## src/rtl/cache_pkg.sv

```systemverilog
// cache_pkg
//   Shared types and line-geometry constants for the cache/backing-memory
//   arbiter. No ports.
//   - arb_state_e : transfer sequencer states
//   - requester_e : which cache owns the current transfer
//   - LINE_BYTES / OFFSET_W : geometry of the default 4-word line
//   - offset_w()  : byte-offset width for any WORDS_PER_LINE
package cache_pkg;

  typedef enum logic [2:0] {
    IDLE    = 3'd0,
    IC_FILL = 3'd1,
    DC_FILL = 3'd2,
    DC_WB   = 3'd3,
    RESP    = 3'd4
  } arb_state_e;

  typedef enum logic {
    REQ_IC = 1'b0,
    REQ_DC = 1'b1
  } requester_e;

  localparam int WORDS_PER_LINE_DFLT = 4;
  localparam int WORD_BYTES          = 4;
  localparam int LINE_BYTES          = WORDS_PER_LINE_DFLT * WORD_BYTES;
  localparam int OFFSET_W            = $clog2(LINE_BYTES);

  // Number of low address bits covered by one line of wpl words.
  function automatic int offset_w(input int wpl);
    return $clog2(wpl * WORD_BYTES);
  endfunction

endpackage

```

## src/rtl/rr_arb2.sv

```systemverilog
// rr_arb2
//   Two-input round-robin arbiter with a last-grant register.
//   Ports:
//     clk, rst_n          clock, asynchronous active-low reset
//     i_req_ic, i_req_dc  request lines
//     i_update            record the current grant as the last grant
//     o_gnt_ic, o_gnt_dc  one-hot (or zero) grant, combinational
//   Last grant resets to the I-cache so the D-cache wins the first tie.
module rr_arb2
  import cache_pkg::*;
(
  input  logic clk,
  input  logic rst_n,
  input  logic i_req_ic,
  input  logic i_req_dc,
  input  logic i_update,
  output logic o_gnt_ic,
  output logic o_gnt_dc
);

  requester_e r_last;
  logic       w_gnt_dc;

  // D-cache wins when alone, or on a tie when the I-cache had the last grant.
  assign w_gnt_dc = i_req_dc & (~i_req_ic | (r_last == REQ_IC));
  assign o_gnt_dc = w_gnt_dc;
  assign o_gnt_ic = i_req_ic & ~w_gnt_dc;

  always_ff @(posedge clk or negedge rst_n) begin
    if (!rst_n) begin
      r_last <= REQ_IC;
    end else if (i_update) begin
      r_last <= w_gnt_dc ? REQ_DC : REQ_IC;
    end
  end

endmodule

```

## src/rtl/cache_mem_arbiter.sv

```systemverilog
// cache_mem_arbiter
//   Sequences line transfers between the I-cache, the D-cache and one
//   single-port backing memory. Round-robin grant, then a WORDS_PER_LINE
//   beat burst, then a one-cycle done pulse to the owning cache.
//   Ports:
//     clk, rst_n                      clock, asynchronous active-low reset
//     i_ic_req/i_ic_addr              I-cache fill request (level) and address
//     o_ic_rvalid/o_ic_rdata/o_ic_word_idx/o_ic_done   I-cache fill beats, done
//     i_dc_req/i_dc_we/i_dc_addr      D-cache request, writeback flag, address
//     i_dc_wdata                      writeback word selected by o_dc_word_idx
//     o_dc_rvalid/o_dc_rdata/o_dc_word_idx/o_dc_done   D-cache beats, done
//     o_mem_req/o_mem_we/o_mem_addr/o_mem_wdata        memory beat request
//     i_mem_ack/i_mem_rdata           memory beat completion and read data
//     o_dbg_state                     current sequencer state (arb_state_e)
//   Handshakes:
//     cache side  - req is a level held until the matching done pulse; req,
//                   addr and dc_we are sampled only in IDLE at the grant edge.
//     memory side - a beat is in flight while mem_req=1; it completes on the
//                   rising edge where mem_ack=1 (read data valid that cycle).
//                   mem_addr/mem_we/mem_wdata are held until then; mem_ack
//                   with mem_req=0 is ignored.
module cache_mem_arbiter
  import cache_pkg::*;
#(
  parameter int DATA_WIDTH     = 32,
  parameter int ADDR_WIDTH     = 32,
  parameter int WORDS_PER_LINE = WORDS_PER_LINE_DFLT
) (
  input  logic                              clk,
  input  logic                              rst_n,
  input  logic                              i_ic_req,
  input  logic [ADDR_WIDTH-1:0]             i_ic_addr,
  output logic                              o_ic_rvalid,
  output logic [DATA_WIDTH-1:0]             o_ic_rdata,
  output logic [$clog2(WORDS_PER_LINE)-1:0] o_ic_word_idx,
  output logic                              o_ic_done,
  input  logic                              i_dc_req,
  input  logic                              i_dc_we,
  input  logic [ADDR_WIDTH-1:0]             i_dc_addr,
  input  logic [DATA_WIDTH-1:0]             i_dc_wdata,
  output logic                              o_dc_rvalid,
  output logic [DATA_WIDTH-1:0]             o_dc_rdata,
  output logic [$clog2(WORDS_PER_LINE)-1:0] o_dc_word_idx,
  output logic                              o_dc_done,
  output logic                              o_mem_req,
  output logic                              o_mem_we,
  output logic [ADDR_WIDTH-1:0]             o_mem_addr,
  output logic [DATA_WIDTH-1:0]             o_mem_wdata,
  input  logic                              i_mem_ack,
  input  logic [DATA_WIDTH-1:0]             i_mem_rdata,
  output logic [2:0]                        o_dbg_state
);

  localparam int IDX_W  = $clog2(WORDS_PER_LINE);
  localparam int LOFF_W = (WORDS_PER_LINE == WORDS_PER_LINE_DFLT) ? OFFSET_W
                                                                  : offset_w(WORDS_PER_LINE);
  localparam logic [ADDR_WIDTH-1:0] LINE_MASK =
    ~((ADDR_WIDTH'(1) << LOFF_W) - ADDR_WIDTH'(1));
  localparam logic [IDX_W-1:0] LAST_IDX = IDX_W'(WORDS_PER_LINE - 1);

  arb_state_e            r_state;
  requester_e            r_owner;
  logic [IDX_W-1:0]      r_idx;
  logic [ADDR_WIDTH-1:0] r_base;
  logic                  r_mem_req;
  logic                  r_mem_we;
  logic                  r_ic_done;
  logic                  r_dc_done;

  logic                  w_gnt_ic;
  logic                  w_gnt_dc;
  logic                  w_arb_update;
  logic [ADDR_WIDTH-1:0] w_line_base;
  logic                  w_in_ic_fill;
  logic                  w_in_dc_fill;
  logic                  w_in_dc_xfer;

  // Last-grant only moves when a grant is actually issued from IDLE.
  assign w_arb_update = (r_state == IDLE) & (i_ic_req | i_dc_req);

  rr_arb2 u_rr_arb2 (
    .clk      (clk),
    .rst_n    (rst_n),
    .i_req_ic (i_ic_req),
    .i_req_dc (i_dc_req),
    .i_update (w_arb_update),
    .o_gnt_ic (w_gnt_ic),
    .o_gnt_dc (w_gnt_dc)
  );

  assign w_line_base = (w_gnt_dc ? i_dc_addr : i_ic_addr) & LINE_MASK;

  always_ff @(posedge clk or negedge rst_n) begin
    if (!rst_n) begin
      r_state   <= IDLE;
      r_owner   <= REQ_IC;
      r_idx     <= '0;
      r_base    <= '0;
      r_mem_req <= 1'b0;
      r_mem_we  <= 1'b0;
      r_ic_done <= 1'b0;
      r_dc_done <= 1'b0;
    end else begin
      case (r_state)
        IDLE: begin
          if (w_gnt_ic | w_gnt_dc) begin
            r_idx     <= '0;
            r_base    <= w_line_base;
            r_mem_req <= 1'b1;
            if (w_gnt_dc) begin
              r_owner  <= REQ_DC;
              r_mem_we <= i_dc_we;
              r_state  <= i_dc_we ? DC_WB : DC_FILL;
            end else begin
              r_owner  <= REQ_IC;
              r_mem_we <= 1'b0;
              r_state  <= IC_FILL;
            end
          end
        end
        IC_FILL, DC_FILL, DC_WB: begin
          if (i_mem_ack) begin
            r_idx <= r_idx + IDX_W'(1);
            if (r_idx == LAST_IDX) begin
              r_state   <= RESP;
              r_mem_req <= 1'b0;
              r_mem_we  <= 1'b0;
              r_ic_done <= (r_owner == REQ_IC);
              r_dc_done <= (r_owner == REQ_DC);
            end
          end
        end
        RESP: begin
          r_ic_done <= 1'b0;
          r_dc_done <= 1'b0;
          r_state   <= IDLE;
        end
        default: begin
          r_state <= IDLE;
        end
      endcase
    end
  end

  assign w_in_ic_fill = (r_state == IC_FILL);
  assign w_in_dc_fill = (r_state == DC_FILL);
  assign w_in_dc_xfer = (r_state == DC_FILL) | (r_state == DC_WB);

  // Fill beats are presented in the ack cycle itself; data is zeroed otherwise
  // so an idle requester sees all-zero outputs.
  assign o_ic_rvalid   = w_in_ic_fill & i_mem_ack;
  assign o_dc_rvalid   = w_in_dc_fill & i_mem_ack;
  assign o_ic_rdata    = o_ic_rvalid ? i_mem_rdata : '0;
  assign o_dc_rdata    = o_dc_rvalid ? i_mem_rdata : '0;
  assign o_ic_word_idx = w_in_ic_fill ? r_idx : '0;
  assign o_dc_word_idx = w_in_dc_xfer ? r_idx : '0;
  assign o_ic_done     = r_ic_done;
  assign o_dc_done     = r_dc_done;

  assign o_mem_req   = r_mem_req;
  assign o_mem_we    = r_mem_we;
  assign o_mem_addr  = r_mem_req ? (r_base + (ADDR_WIDTH'(r_idx) << 2)) : '0;
  assign o_mem_wdata = r_mem_we ? i_dc_wdata : '0;
  assign o_dbg_state = r_state;

endmodule

```

## config.mk

```make
export PLATFORM = ihp-sg13g2
export DESIGN_NAME = cache_mem_arbiter
export DESIGN_NICKNAME = d
export VERILOG_FILES = /design/src/rtl/cache_pkg.sv /design/src/rtl/rr_arb2.sv /design/src/rtl/cache_mem_arbiter.sv
export SDC_FILE = /design/constraint.sdc
export NUM_CORES = 1
export LEC_CHECK = 0
export BUFFER_PORTS_ARGS = -buffer_cell sg13g2_buf_2
export CAP_MARGIN = 20
export CORE_UTILIZATION = 43
export CTS_CLUSTER_DIAMETER = 40
export DETAILED_ROUTE_END_ITERATION = 10
export GPL_TIMING_DRIVEN = 0
export PLACE_DENSITY_LB_ADDON = 0.08
export SYNTH_ARGS = -nofsm -noshare
export SYNTH_HDL_FRONTEND = slang
export SYNTH_SLANG_ARGS = --single-unit
```

## constraint.sdc

```tcl
create_clock -name clk -period 2.55 [get_ports clk]
set_clock_uncertainty 0.15 [all_clocks]
set_input_delay 0.1275 -clock clk [delete_from_list [all_inputs] [get_ports clk]]
set_output_delay 0.1275 -clock clk [all_outputs]
set_load 0.02 [all_outputs]
```

==> results of run 1 <==
## cell type report
class / instances / area (µm²) / area share, %
Tie cell: 2 / 14.5 / 0.193
Clock buffer: 9 / 131 / 1.74
Multi-Input combinational cell: 230 / 2630 / 34.9
Buffer: 22 / 236 / 3.14
Clock inverter: 2 / 10.9 / 0.145
Timing Repair Buffer: 292 / 2630 / 34.9
Inverter: 3 / 16.3 / 0.217
Sequential cell: 38 / 1860 / 24.8
## cell usage in the layout (no fill, tap or decap), types with 3 or more instances in the layout
cell / netlist / final
sg13g2_dfrbpq_1: 38 / 38
sg13g2_mux2_1: 57 / 57
sg13g2_nor2_2: 3 / 3
sg13g2_buf_8: 4 / 4
sg13g2_inv_1: 3 / 5
sg13g2_buf_1: 15 / 40
sg13g2_dlygate4sd3_1: 0 / 3
sg13g2_buf_4: 1 / 10
sg13g2_nor3_1: 4 / 4
sg13g2_nand2_1: 8 / 8
sg13g2_buf_2: 2 / 266
sg13g2_nand2b_1: 5 / 5
sg13g2_and2_1: 127 / 127
sg13g2_o21ai_1: 7 / 7
sg13g2_a21oi_1: 3 / 3
sg13g2_nor2_1: 6 / 6
## through the flow
stage	area [µm²]	instances	util (%)	hold slack (ns)	setup WS, ns
3_3_place_gp	7150	559	66.9	0.132	1.31
6_report	7520	598	70.4	0.0148	0.741
2_1_floorplan	4750	295	-	0.0745	1.37
3_5_place_dp	7330	584	68.6	0.143	0.828
5_1_grt	7520	598	70.4	0.0137	0.631
4_1_cts	7520	598	70.4	0.00889	0.734
## state kept, by name (all words and copies together) (netlist names)
signal            cells
o_dc_done             1
o_mem_req             1
r_idx                 2
o_dbg_state           3
o_ic_done             1
r_base               28
u_rr_arb2.r_last      1
o_mem_we              1
## power by group through the flow
stage	sequential [mW]	combinational [mW]	clock [mW]
3_3_place_gp	1.32	1.71	0
3_5_place_dp	1.33	1.78	0
5_1_grt	1.35	1.91	0.292
2_1_floorplan	1.32	1.08	0
4_1_cts	1.32	1.80	0.270
6_report	1.32	1.78	0.263
## per-layer routing
metal / routed length (µm) / part of all wire (%)
Metal4: 163 / 1.0
Metal2: 8080 / 51
Metal5: 0 / 0
Metal3: 7530 / 48
## repair_timing
action / 4_1_cts / 5_1_grt
hold buffers: 3 / 0
endpoints found under the hold margin: 2 / 0
setup endpoints to repair: 0 / 0
## critical path: stages
cell and delay [ns]:
sg13g2_dlygate4sd3_1 0.36, sg13g2_buf_2 0.10, sg13g2_and2_1 0.12, sg13g2_buf_4 0.11
sg13g2_buf_1 0.23, sg13g2_buf_8 0.15, sg13g2_buf_1 0.22, sg13g2_mux2_1 0.23
sg13g2_mux2_1 0.12
## logic make-up (layout without fill, tap and decap cells)
group,count (synthesis),count (layout),synth area share [%]
and+or+nand+nor,162,162,31.4
DFF,38,38,39.2
buffers and inverters,25,328,5.31
other,1,2,0.153
AOI/OAI and AO/OA,11,11,2.14
muxes,57,57,21.8
## synthesized netlist by cell type
master,count,area share (%)
sg13g2_and2_1,127,24
sg13g2_mux2_1,57,22
sg13g2_dfrbpq_1,38,39
sg13g2_buf_1,15,2.3
sg13g2_nand2_1,8,1.2
sg13g2_o21ai_1,7,1.3
sg13g2_nor2_1,6,0.92
sg13g2_nand2b_1,5,0.96
sg13g2_buf_8,4,2.0
sg13g2_nor3_1,4,0.76
sg13g2_a21oi_1,3,0.57
sg13g2_inv_1,3,0.34
sg13g2_nor2_2,3,0.69
sg13g2_buf_2,2,0.38
sg13g2_nand3_1,2,0.38
sg13g2_nor3_2,2,0.69
sg13g2_a22oi_1,1,0.23
sg13g2_buf_4,1,0.31
sg13g2_nand2b_2,1,0.31
sg13g2_nand3b_1,1,0.27
sg13g2_nor2b_1,1,0.19
sg13g2_nor2b_2,1,0.27
sg13g2_nor4_2,1,0.46
sg13g2_tielo,1,0.15
## worst paths after layout
| check | end | slack, ns |
|---|---|---|
| setup / recovery | r_base[20] | 0.74 |
| hold / removal | r_idx[1] | 0.01 |
| setup reg to reg | r_base[20] | 0.81 |
| hold reg to reg | o_dc_done | 0.15 |
| max in group asynchronous | r_base[5] | 1.79 |
| min in group asynchronous | r_base[27] | 0.14 |
==> impl_results.rst, run 1 <==
.. list-table::
   :header-rows: 1

   * - Metric
     - Value
   * - Status
     - completed
   * - FF-to-FF path depth
     - 8
   * - Number of flip-flops and latches in the synthesized netlist
     - 38
   * - Count of max-cap constraint violations
     - 0
   * - Instance count of the mapped netlist
     - 294
   * - Overall die area
     - roughly 20000 µm²
   * - Placer Congestion
     - roughly 0.54
   * - Num tapcells
     - 0
   * - Clock latency at the later pin of the worst-skew pair
     - ~0.22 ns
   * - Estimated wirelength of the detail-placed design
     - 13700 µm
   * - Global Route Metal2 Usage
     - 25.3%
   * - CTS buffer count
     - 9
   * - Fin nets
     - about 730
   * - Number of max-slew violations in the final report
     - 0
   * - Synthesized cell area
     - roughly 4700 µm²
   * - Type of element capturing the critical path
     - flop
   * - Worst flop-to-flop path startpoint
     - u_rr_arb2.r_last
   * - Resized Gates After CTS
     - 0
   * - Total power consumption of the routed design
     - 3.37 mW
   * - Metal4 demand-to-capacity share in global routing
     - less than 1%
   * - Count of distinct cell types in the synthesized netlist
     - 24
   * - Worst Max-Slew Pin Slew
     - approximately 0.34 ns
   * - Post-CTS clock slew at the launch and capture registers of the worst setup and hold paths
     - 0.04 ns
   * - Setup CP Type
     - in2reg
   * - Seq pwr share
     - just under 40%
   * - Via count of the first global-routing pass
     - 3050
   * - Number of iterations in the first detailed-routing pass
     - 4
   * - Count of buffers inserted at the top-level ports
     - around 260
   * - Mean routed wirelength per cell
     - between 20 and 30 µm
   * - Most used routing layer in global routing
     - Metal2
   * - Final TNS setup
     - 0 ns
   * - Number of core rows
     - 27
   * - Clock Tree Buf Depth
     - 2
   * - Die Span X
     - around 140 µm
   * - Antenna violations before repair
     - 0
   * - Total of fill cells in the finished design
     - 540
   * - Total gr overflow
     - 0
   * - Pin count of the biggest net entering global routing
     - 9
   * - Normalized max-slew margin
     - a little under nine tenths
   * - Average footprint of a synthesized cell
     - 16.1 µm²
   * - Launch instance of the worst min-delay path
     - i_mem_ack
   * - Largest voltage drop on the vdd net
     - roughly 3.5 mV
   * - Worst Path Max Fanout
     - 8
   * - Min-Delay Path Class
     - in2reg
   * - Max Freq
     - 0.553 GHz
   * - Total of endpoints with negative setup slack in the final report
     - 0
   * - Final wirelength
     - around 16000 µm
   * - Worst setup path startpoint
     - i_dc_req
   * - Count of nets left with antenna violations after detail routing
     - 0
   * - Global router's overall resource usage
     - between 10% and 20%
   * - DRC violations left
     - 0
   * - Switching Fraction
     - 34.2%
   * - Num ports
     - 275
   * - Number of max-fanout violations in the final report
     - 0
   * - Via count normalized by instance count
     - around 4.9
   * - Inserted Diodes
     - 0
   * - Internal power
     - around 2.2 mW
   * - Leakage
     - around 260 nW
   * - Combinational power share
     - between 50 and 60%
   * - Synthesis-to-layout area growth
     - 58.4%
   * - Total power per unit cell area
     - approximately 450 nW/µm²
   * - Tcrit/Tclk final
     - 70.9%
   * - Critical Path AT
     - between 1.5 and 2 ns
   * - Total of warnings raised by yosys
     - 1
   * - RSZ-0062 raised after global routing
     - no
   * - Hold Fails Final Rpt
     - 0
   * - Fraction of layout instances using a drive strength above 1
     - approximately half
   * - Global routing usage on Metal3
     - between 10% and 20%
   * - Post CTS Setup Buffer Count
     - 0
   * - First-pass GRT wire length
     - ~22000 µm
   * - Count of cells along the worst hold path
     - 3
   * - Root buffer cell
     - sg13g2_buf_4
   * - Sequential cell area fraction in the yosys report
     - 39.2%
   * - Shortest clock period the worst path allows after layout
     - 1.81 ns
   * - Core region area
     - roughly 11000 µm²
   * - Initial DRC count
     - around 140
   * - Part of the power in the clock network
     - under 10%
   * - CTS tree
     - built
   * - Net switching power
     - 1.15 mW
   * - Initial core utilization
     - ~44%
   * - Critical Path Source Type
     - primary input
   * - Die height
     - between 100 and 150 µm
   * - Clk sinks
     - 38
   * - WP data required
     - around 2.5 ns
   * - Total via count in the routed design
     - between 2000 and 3000
   * - Number of levels in the clock H-tree
     - 3
No activity file was read; power rests on OpenSTA's default activity.
==> run 2, diff against run 1 <==
CORE_UTILIZATION = 36   (was 43)
clock period = 1.6 ns   (was 2.55 ns; I/O delays follow)
==> run 2 against run 1 <==
Wire length increased by 13%. Critical path type unchanged. Die area up 14%. Setup slack worse by 0.68 ns.
==> impl_results.rst, run 2 (synthesis results as in run 1) <==
.. list-table::
   :header-rows: 1

   * - Metric
     - Value
   * - Estimated wirelength of the detail-placed design
     - 14200 µm (+3.9%)
   * - Slowest-stage cell, CP
     - sg13g2_dlygate4sd3_1
   * - Cell with the most instances on the worst path
     - sg13g2_buf_2
   * - Count of max-cap constraint violations
     - 0 (unchanged)
   * - Seq pwr share
     - 38.3% (-0.9 points)
   * - CTS tree
     - built
   * - Status
     - completed
   * - Fraction of layout instances using a drive strength above 1
     - 45.1% (-3.1 points)
   * - Metal3 wire length
     - 8260 µm (+9.7%)
   * - Register with the most flip-flops
     - r_base
   * - Final wirelength
     - 17800 µm (+13%)
   * - First-pass GRT wire length
     - 25000 µm (+11%)
   * - Core region area
     - 13000 µm² (+21%)
   * - Max FFs per register
     - 28 (unchanged)
   * - Clock latency at the later pin of the worst-skew pair
     - 0.22 ns (about the same)
   * - Combinational power share
     - 54.1% (+1.1 points)
   * - Number of max-slew violations in the final report
     - 0 (unchanged)
   * - Switching Fraction
     - 34.1% (-0.095 points)
   * - Max Freq
     - around 0.65 GHz
   * - Count of buffers inserted at the top-level ports
     - 264 (unchanged)
   * - Post-CTS clock slew at the launch and capture registers of the worst setup and hold paths
     - 0.04 ns (about the same)
   * - Normalized max-slew margin
     - 85.6% (-0.68 points)
   * - WP data required
     - 1.55 ns (-0.96 ns)
   * - CTS buffer count
     - 9 (unchanged)
   * - Number of iterations in the first detailed-routing pass
     - 4 (unchanged)
   * - Internal power
     - 3.62 mW (+64%)
   * - Worst-path cell chain
     - dlygate4sd3_1 -> buf_2 -> and2_1 -> buf_4 -> buf_2 -> buf_8 -> buf_2 -> mux2_1 -> mux2_1
   * - Antenna violations before repair
     - 0 (unchanged)
   * - Total gr overflow
     - 0 (unchanged)
   * - Number of core rows
     - 30 (+11%)
   * - Total power per unit cell area
     - 649 nW/µm² (+45%)
   * - Tcrit/Tclk final
     - between 90% and 100%
   * - Num ports
     - 275 (unchanged)
   * - Num tapcells
     - 0 (unchanged)
   * - Setup CP Type
     - in2reg
   * - Total of fill cells in the finished design
     - 673 (+25%)
   * - Total via count in the routed design
     - 3243 (+11%)
   * - Clock Tree Buf Depth
     - 2 (unchanged)
   * - Number of levels in the clock H-tree
     - 3 (unchanged)
   * - Number of max-fanout violations in the final report
     - 0 (unchanged)
   * - Worst Setup Slack post-DPL
     - -0.111 ns (-0.939 ns)
   * - Clk sinks
     - 38 (unchanged)
   * - Post-Layout Inst Area
     - 8470 µm² (+13%)
   * - DRC violations left
     - 0 (unchanged)
   * - Via count of the first global-routing pass
     - 3329 (+9.1%)
   * - Mean routed wirelength per cell
     - 27.1 µm (+2.7%)
   * - Initial DRC count
     - 157 (+13%)
   * - Global router's overall resource usage
     - 10.0% (-0.31 points)
   * - Leakage
     - 355 nW (+37%)
   * - Worst Max-Slew Pin Slew
     - 0.360 ns (+0.0170 ns)
   * - Critical Path AT
     - 1.49 ns (-0.28 ns)
   * - Hold Fails Final Rpt
     - 0 (unchanged)
   * - Placer Congestion
     - 0.539 (-0.46%)
   * - Leading cell type in the layout, fill and taps excluded
     - sg13g2_buf_2
   * - Setup WS post-layout
     - 0.0633 ns (-0.677 ns)
   * - Synthesis-to-layout area growth
     - 78.5%
   * - Worst Path Max Fanout
     - 8 (unchanged)
   * - Total of endpoints with negative setup slack in the final report
     - 0 (unchanged)
   * - Inserted Diodes
     - 0 (unchanged)
   * - Critical Path Source Type
     - primary input
   * - Metal4 WL
     - 318 µm (+95%)
   * - Highest Signal Layer
     - Metal4
   * - Fin nets
     - 791 (+8.1%)
   * - DP Area
     - 7340 µm² (about the same)
   * - Type of element capturing the critical path
     - flop
   * - Initial core utilization
     - 36.6% (-7.8 points)
   * - Die height
     - 150 µm (+7.0%)
   * - Wl on Metal2
     - 9220 µm (+14%)
   * - RSZ-0062 raised after global routing
     - no
   * - Final-layout worst hold slack
     - 0.0218 ns (+0.00695 ns)
   * - Leading cell types in the layout, fill and taps excluded
     - 273 x sg13g2_buf_2, 127 x sg13g2_and2_1, 59 x sg13g2_dlygate4sd3_1
   * - Net switching power
     - 1.87 mW (+63%)
   * - Worst path max stage delay
     - 0.36 ns (about the same)
   * - Die Span X
     - 150 µm (+7.0%)
   * - Overall die area
     - 22400 µm² (+14%)
   * - Shortest clock period the worst path allows after layout
     - approximately 1.5 ns
   * - Count of nets left with antenna violations after detail routing
     - 0 (unchanged)
   * - Largest voltage drop on the vdd net
     - 5.90 mV (+70%)
   * - Via count normalized by instance count
     - 4.94 (+0.71%)
   * - Min-Delay Path Class
     - in2reg
   * - Root buffer cell
     - sg13g2_buf_4
   * - Part of the power in the clock network
     - 7.6% (-0.2 points)
   * - Pin count of the biggest net entering global routing
     - 9 (unchanged)
-- run 2: critical path: cells and delay by family --
family	cells	cell delay, ns
buf+inv	6	0.98
mux	2	0.32
simple gates	1	0.10
-- run 2: power by group through the flow --
stage	logic, mW	clock network, mW	registers (mW)
CTS	2.97	0.428	2.11
floorplan	1.72	0	2.10
global placement	2.74	0	2.11
detailed placement	2.86	0	2.12
finish	2.97	0.417	2.11
global route	3.20	0.467	2.15
-- run 2: routing by layer --
layer / vias up / track usage, %
Metal5: - / 0
Metal4: 0 / 0
Metal3: 54 / 15.8
Metal2: 1483 / 25.4
Metal1: 1706 / -
-- run 2: area by class of cell --
class,count,area [µm²],area share (%)
plain buffers,22,236,2.78
clock inverters,2,10.9,0.128
tie cells,2,14.5,0.171
inverters,3,16.3,0.193
multi-input cells,230,2630,31.0
clock buffers,9,131,1.54
repair buffers,351,3570,42.2
flip-flops and latches,38,1860,22.0
-- run 2: through the flow --
step	power [mW]	std cells	TNS, ns	util [%]
CTS	5.51	653	0	64.9
global route	5.81	657	0	65.4
global placement	4.85	559	0	55.2
detailed placement	4.98	585	-0.733	56.6
finish	5.50	657	0	65.4
floorplan	3.83	295	0	-
-- run 2: path summary, 6_finish.rpt --
kind,slack (ns),to,start,cells past startpoint
min reg2reg,0.15,o_ic_done,o_ic_done,2
max in group asynchronous,0.93,r_base[20],rst_n,3
min in group asynchronous,0.05,r_base[17],rst_n,2
min,0.02,r_base[29],i_ic_addr[29],3
max reg2reg,0.10,r_base[20],u_rr_arb2.r_last,8
max,0.06,r_base[20],i_dc_req,9
-- run 2: timing repair --
item	CTS	global route
cloned	0	0
hold buffers	57	2
pin swaps	0	2
gates resized for setup	2	6
setup buffers	0	2
setup endpoints to repair	7	48
endpoints found under the hold margin	32	2
